File: config.mk
export PLATFORM = asap7
export DESIGN_NAME = clk_step_ctrl_flat
export DESIGN_NICKNAME = d
export VERILOG_FILES = /design/src/rtl/clk_step_ctrl_if.sv /design/src/rtl/clk_step_ctrl.sv /design/src/flat_wrapper.sv
export SDC_FILE = /design/constraint.sdc
export NUM_CORES = 1
export LEC_CHECK = 0
export ABC_AREA = 1
export BUFFER_PORTS_ARGS = -buffer_cell BUFx2_ASAP7_75t_R
export CORE_UTILIZATION = 52
export CORNER = BC
export CTS_BUF_LIST = BUFx16f_ASAP7_75t_R
export DETAILED_ROUTE_END_ITERATION = 8
export PLACE_DENSITY = 0.74
export RECOVER_POWER = 100
export SYNTH_ARGS = -nofsm -noshare
export SYNTH_HDL_FRONTEND = slang
export SYNTH_SLANG_ARGS = --single-unit
File: constraint.sdc
# times in ps, capacitances in fF
create_clock -name In_clk -period 235 [get_ports In_clk]
set_input_delay 47 -clock In_clk [delete_from_list [all_inputs] [get_ports In_clk]]
set_output_delay 47 -clock In_clk [all_outputs]
set_load 0.5 [all_outputs]
File: src/rtl/clk_step_ctrl_if.sv
// -----------------------------------------------------------------------------
// clk_step_ctrl_if
//
// Groups the stepping controller's board-side inputs and core-side outputs.
//
//   div_tick    divided square wave from the clock divider (asynchronous)
//   step_btn    raw, bouncy push-button, active-high (asynchronous)
//   mode_sw     slide switch, 0 = RUN, 1 = STEP (asynchronous)
//   halt        core halt request, level, synchronous to In_clk
//   cpu_en      one-cycle processor step enable
//   step_count  number of cpu_en pulses issued since reset (wraps)
//   state       0 = RUN, 1 = STEP, 2 = HALTED
//
// master: the board/core side that drives the inputs.
// slave : the controller itself.
// -----------------------------------------------------------------------------
interface clk_step_ctrl_if #(
    parameter int CNT_W = 16
);
    logic             div_tick;
    logic             step_btn;
    logic             mode_sw;
    logic             halt;
    logic             cpu_en;
    logic [CNT_W-1:0] step_count;
    logic [1:0]       state;

    modport master (
        output div_tick, step_btn, mode_sw, halt,
        input  cpu_en, step_count, state
    );

    modport slave (
        input  div_tick, step_btn, mode_sw, halt,
        output cpu_en, step_count, state
    );
endinterface

File: src/rtl/clk_step_ctrl.sv
// -----------------------------------------------------------------------------
// clk_step_ctrl
//
// Turns the clock divider's slow square wave into a one-cycle processor
// clock-enable in the fast In_clk domain. In RUN mode every rising edge of
// div_tick produces one step; in STEP mode every debounced button press
// produces one step. A halt request from the core freezes stepping until a
// button press wakes the controller up again. Issued steps are counted for
// the board display.
//
// Ports:
//   In_clk  board clock, all logic on its rising edge
//   reset   asynchronous, active-low reset
//   bus     clk_step_ctrl_if.slave
//             div_tick, step_btn, mode_sw : asynchronous, 2-flop synchronised
//             halt                        : synchronous level, used directly
//             cpu_en, step_count, state   : registered outputs
//
// Parameters:
//   DEBOUNCE_CYCLES  consecutive stable In_clk cycles needed before a new
//                    button level is accepted (1..65535)
//   CNT_W            width of step_count; must match the interface's CNT_W
// -----------------------------------------------------------------------------
module clk_step_ctrl #(
    parameter logic [15:0] DEBOUNCE_CYCLES = 16'd50000,
    parameter int          CNT_W           = 16
) (
    input  logic           In_clk,
    input  logic           reset,
    clk_step_ctrl_if.slave bus
);

    typedef enum logic [1:0] {
        ST_RUN    = 2'd0,
        ST_STEP   = 2'd1,
        ST_HALTED = 2'd2
    } state_e;

    // Counter value at which the DEBOUNCE_CYCLES-th differing cycle is seen.
    localparam logic [15:0] DB_LAST = DEBOUNCE_CYCLES - 16'd1;

    // Synchronisers
    logic tick_s1, tick_s2, tick_d;
    logic btn_s1,  btn_s2;
    logic mode_s1, mode_s2;

    // Event detection
    logic        tick_rise;
    logic [15:0] db_cnt;
    logic        db_level;
    logic        press;

    // Control state and registered outputs
    state_e           st;
    logic             cpu_en_r;
    logic [CNT_W-1:0] step_cnt;
    logic             step_src;
    logic             fire;

    // -------------------------------------------------------------------------
    // Two-flop synchronisers for the three asynchronous inputs. tick_d holds
    // the previous synchronised div_tick so a rising edge can be detected.
    // NOTE: every register here uses non-blocking assignment so that all flops
    // sample the values from before the clock edge; blocking assignment would
    // collapse the two synchroniser stages into one.
    // -------------------------------------------------------------------------
    always_ff @(posedge In_clk or negedge reset) begin
        if (!reset) begin
            tick_s1 <= 1'b0;
            tick_s2 <= 1'b0;
            tick_d  <= 1'b0;
            btn_s1  <= 1'b0;
            btn_s2  <= 1'b0;
            mode_s1 <= 1'b0;
            mode_s2 <= 1'b0;
        end else begin
            tick_s1 <= bus.div_tick;
            tick_s2 <= tick_s1;
            tick_d  <= tick_s2;
            btn_s1  <= bus.step_btn;
            btn_s2  <= btn_s1;
            mode_s1 <= bus.mode_sw;
            mode_s2 <= mode_s1;
        end
    end

    assign tick_rise = tick_s2 & ~tick_d;

    // -------------------------------------------------------------------------
    // Button debounce. The counter measures how long the synchronised button
    // has disagreed with the accepted level; any agreeing cycle (a glitch back
    // to the old level) restarts it. press is a one-cycle pulse on an accepted
    // 0->1 transition only; releases are silent.
    // -------------------------------------------------------------------------
    always_ff @(posedge In_clk or negedge reset) begin
        if (!reset) begin
            db_cnt   <= 16'd0;
            db_level <= 1'b0;
            press    <= 1'b0;
        end else begin
            press <= 1'b0;
            if (btn_s2 == db_level) begin
                db_cnt <= 16'd0;
            end else if (db_cnt == DB_LAST) begin
                db_level <= btn_s2;
                db_cnt   <= 16'd0;
                press    <= btn_s2;
            end else begin
                db_cnt <= db_cnt + 16'd1;
            end
        end
    end

    // -------------------------------------------------------------------------
    // Step source selection. The source belongs to the state the controller is
    // in during this cycle, so on a mode switch the old mode's event is still
    // honoured exactly once and the new mode's source only applies from the
    // next cycle. HALTED has no source: its wake-up press is consumed.
    // halt suppresses the step unconditionally, even if an event coincides.
    // -------------------------------------------------------------------------
    always_comb begin
        step_src = 1'b0;
        unique case (st)
            ST_RUN:  step_src = tick_rise;
            ST_STEP: step_src = press;
            default: step_src = 1'b0;
        endcase
    end

    assign fire = step_src & ~bus.halt;

    // -------------------------------------------------------------------------
    // Control FSM with registered outputs. halt takes priority over a
    // simultaneous mode change. Reset clears cpu_en asynchronously, so a
    // pulse in flight is cut short immediately.
    // -------------------------------------------------------------------------
    always_ff @(posedge In_clk or negedge reset) begin
        if (!reset) begin
            st       <= ST_RUN;
            cpu_en_r <= 1'b0;
            step_cnt <= '0;
        end else begin
            cpu_en_r <= fire;
            if (fire) begin
                step_cnt <= step_cnt + CNT_W'(1);   // wraps silently
            end

            unique case (st)
                ST_RUN: begin
                    if (bus.halt) begin
                        st <= ST_HALTED;
                    end else if (mode_s2) begin
                        st <= ST_STEP;
                    end
                end
                ST_STEP: begin
                    if (bus.halt) begin
                        st <= ST_HALTED;
                    end else if (!mode_s2) begin
                        st <= ST_RUN;
                    end
                end
                ST_HALTED: begin
                    if (!bus.halt && press) begin
                        st <= mode_s2 ? ST_STEP : ST_RUN;
                    end
                end
                default: st <= ST_RUN;   // unused encoding recovers to RUN
            endcase
        end
    end

    assign bus.cpu_en     = cpu_en_r;
    assign bus.step_count = step_cnt;
    assign bus.state      = st;

endmodule

File: src/flat_wrapper.sv
// flat-port wrapper written by rule: the top's interface ports become plain ports
module clk_step_ctrl_flat 
#(
    parameter logic [15:0] DEBOUNCE_CYCLES = 16'd50000,
    parameter int          CNT_W           = 16
)
  (In_clk, reset, bus_div_tick, bus_step_btn, bus_mode_sw, bus_halt, bus_cpu_en, bus_step_count, bus_state);
  clk_step_ctrl_if #(.CNT_W(CNT_W)) bus_i ();
  input  logic In_clk;
  input  logic reset;
  input wire logic [$bits(bus_i.div_tick)-1:0] bus_div_tick;
  input wire logic [$bits(bus_i.step_btn)-1:0] bus_step_btn;
  input wire logic [$bits(bus_i.mode_sw)-1:0] bus_mode_sw;
  input wire logic [$bits(bus_i.halt)-1:0] bus_halt;
  output wire logic [$bits(bus_i.cpu_en)-1:0] bus_cpu_en;
  output wire logic [$bits(bus_i.step_count)-1:0] bus_step_count;
  output wire logic [$bits(bus_i.state)-1:0] bus_state;
  assign bus_i.div_tick = bus_div_tick;
  assign bus_i.step_btn = bus_step_btn;
  assign bus_i.mode_sw = bus_mode_sw;
  assign bus_i.halt = bus_halt;
  assign bus_cpu_en = bus_i.cpu_en;
  assign bus_step_count = bus_i.step_count;
  assign bus_state = bus_i.state;
  clk_step_ctrl #(.DEBOUNCE_CYCLES(DEBOUNCE_CYCLES), .CNT_W(CNT_W)) u_core (.In_clk(In_clk), .reset(reset), .bus(bus_i));
endmodule
==> impl_metrics.tcl <==
set metrics [dict create \
    worstSetupPathType "reg -> reg" \
    start_util_pct 53.2 \
    cts-root-buf "BUFx16f" \
    synth-seq-area-share_pct 47.1 \
    clock_path_buffers 2 \
    synth_top_area_share_pct 47.1 \
    final_cell_mix "INVx1 (49), DFFASRHQNx1 (44), TIEHIx1 (44)" \
    place_congestion 0.522 \
    comb_power_share_pct 21.9 \
    die_h_um 10.2 \
    start_kind "flip-flop" \
    leakagePower_nw 20.1 \
    cts_resized 0 \
    p_clk_share_pct 41.7 \
    crit_fanout 8 \
    antenna_cells 0 \
    synth_area_leader_cell "DFFASRHQNx1" \
    dp_hpwl_um 384 \
    finalPower_uw 736 \
    power_density_mw_per_mm2 17500 \
    regArea_um2 16.7 \
    cp.arrival_ps 222 \
    tns_ps 0 \
    die_w_um 10.2 \
    grt_pass1_wl_um 868 \
    area_growth_pct 18.6 \
    skew_ps 2.07 \
    p_int_uw 507 \
    grt_max_degree 45 \
    ios 25 \
    drt-initial-drc-count 17 \
    synth_seq_cells 44 \
    power.share.sequential_pct 36.5 \
    finalNonFillerCells 377 \
    setup_viol 0 \
    rsz0062_at_grt "false" \
    ys_types 25 \
    drt-vias-per-instance 5.62 \
    clock-sinks 44 \
    antenna_left 0 \
    syn_inst 244 \
    hold_viol_final 0 \
    cts_max_level 2 \
    fmax_mhz 4900 \
    min_from "bus_step_btn" \
    clk_pin_slew_ps 9 \
    worstMarginPinSlew_ps 142 \
    period_share_pct 86.9 \
    multi_input_area_um2 15.9 \
    wl_um 497 \
    insertion_delay_ps 32 \
    core_um2 66.5 \
    dr.pass1.iters 2 \
    drc 0 \
    dieArea_um2 105 \
    place_ws_ps 48.7 \
    layout_commonest_cell "INVx1" \
    switching_power_uw 229 \
    cts_buffers 5 \
    cts_setup_buffers 0 \
    nets 322 \
    rows 30 \
    dp_cells 369 \
    cts_tree "done" \
    hp-class "in -> reg" \
    layout_min_cycle_time_ps 204 \
    worstSetupStartpoint "u_core.db_cnt[0]" \
    run_status "completed" \
    fill_cells 378 \
    fin_ws_ps 30.7 \
    synth_warnings 1 \
    cp.required_ps 252 \
    r2r_start "u_core.db_cnt[0]" \
    drive_above_1_share_pct 19.9 \
    grt_usage_pct 6.44 \
    wire_per_inst_um 1.32 \
    synth.area.top_cells "DFFASRHQNx1 (47%), NOR2x1 (7.7%), NAND2x1 (6.4%)" \
    io_buffers 24 \
    cap_viol_max_count 0 \
    slew_headroom_pct 55.7 \
    cts_hold_buf 0 \
    syn-cell-area_um2 35.4 \
    end_kind "flip-flop" \
    overflow 0 \
    irDropWorstVdd_uv 5610 \
    p_sw_share_pct 31.1 \
    holdWs_ps 14.4 \
    syn_area_per_cell_um2 0.145 \
    slew_violations 0 \
    via_count 2117 \
    grt_pass1_vias 2005 \
]
-- synth_stat cells, drive strengths merged --
cell       count
AND2           7
AND3           8
AND4           2
AO21          10
AOI21          9
BUF            3
DFFASRHQN     44
INV           48
NAND2         30
NAND3          9
NOR2          35
NOR3           3
OA21           5
OA211          1
OAI21         11
OR2            2
OR3            1
OR4            1
TIEHI          1
XNOR2          1
XOR2          13
-- per-stage QoR --
| stage | util [%] | instance area [um^2] |
|---|---|---|
| after floorplan | - | 37.3 |
| after global placement | 60.8 | 40.4 |
| after detailed placement | 60.8 | 40.4 |
| after CTS | 63.5 | 42.2 |
| after global routing | 63.1 | 42.0 |
| final | 63.1 | 42.0 |
-- sequential cells by signal, summed over array words and instances (netlist names) --
signal / count
u_core.btn_s1: 1
u_core.tick_s2: 1
u_core.mode_s1: 1
u_core.btn_s2: 1
u_core.mode_s2: 1
u_core.db_level: 1
u_core.bus.state: 2
u_core.tick_d: 1
u_core.tick_s1: 1
u_core.press: 1
u_core.db_cnt: 16
u_core.bus.cpu_en: 1
u_core.bus.step_count: 16
-- final timing paths --
path,endpoint,slack (ps),depth (start not counted)
max,u_core.db_cnt[8],31,7
min,u_core.btn_s1,14,1
max in group asynchronous,u_core.bus.cpu_en,165,1
min reg2reg,u_core.mode_s2,32,1
max reg2reg,u_core.db_cnt[8],31,7
min in group asynchronous,u_core.db_cnt[13],41,1
-- final cells by class --
class | instances | area share (%)
clock buffers | 5 | 3.82
clock inverters | 3 | 0.417
inverters | 48 | 5.00
multi-input cells | 148 | 37.9
flip-flops and latches | 44 | 39.7
well taps | 60 | 4.17
tie cells | 44 | 4.59
repair buffers | 25 | 4.34
-- layer usage --
metal  track usage [%]  routed length, um  up-vias
M7                   0                  0        -
M6                   0                  0        0
M5                1.74                 12        0
M4                1.95                 39       15
M3                13.7                260       92
M2                13.9                185     1173
M1                   -                  -      837
-- cells by family (layout without fill, tap and decap cells) --
group,count (synthesis),in the layout,share of synthesized area [%]
AND/OR/NAND/NOR,98,98,28.1
buffers and inverters,51,81,7.29
flip-flops,44,44,47.1
AO/OA/AOI/OAI,36,36,10.8
XOR/XNOR,14,14,6.47
other,1,44,0.124
-- power by group through the flow --
stage	clock, mW	combinational (mW)	sequential, mW
after floorplan	0	0.137	0.264
after global placement	0	0.161	0.272
after detailed placement	0	0.162	0.272
after CTS	0.312	0.163	0.269
after global routing	0.320	0.171	0.271
final	0.307	0.161	0.268
-- critical path, stage by stage, from the launching register on --
cell,delay (ps)
DFFASRHQNx1,48
NOR2x1,14
NAND2x1,23
INVx1,20
NAND2x2,16
NOR2x1,28
XOR2x2,30
NOR2x1,8
Note: power is estimated with default switching activity, not from simulation.
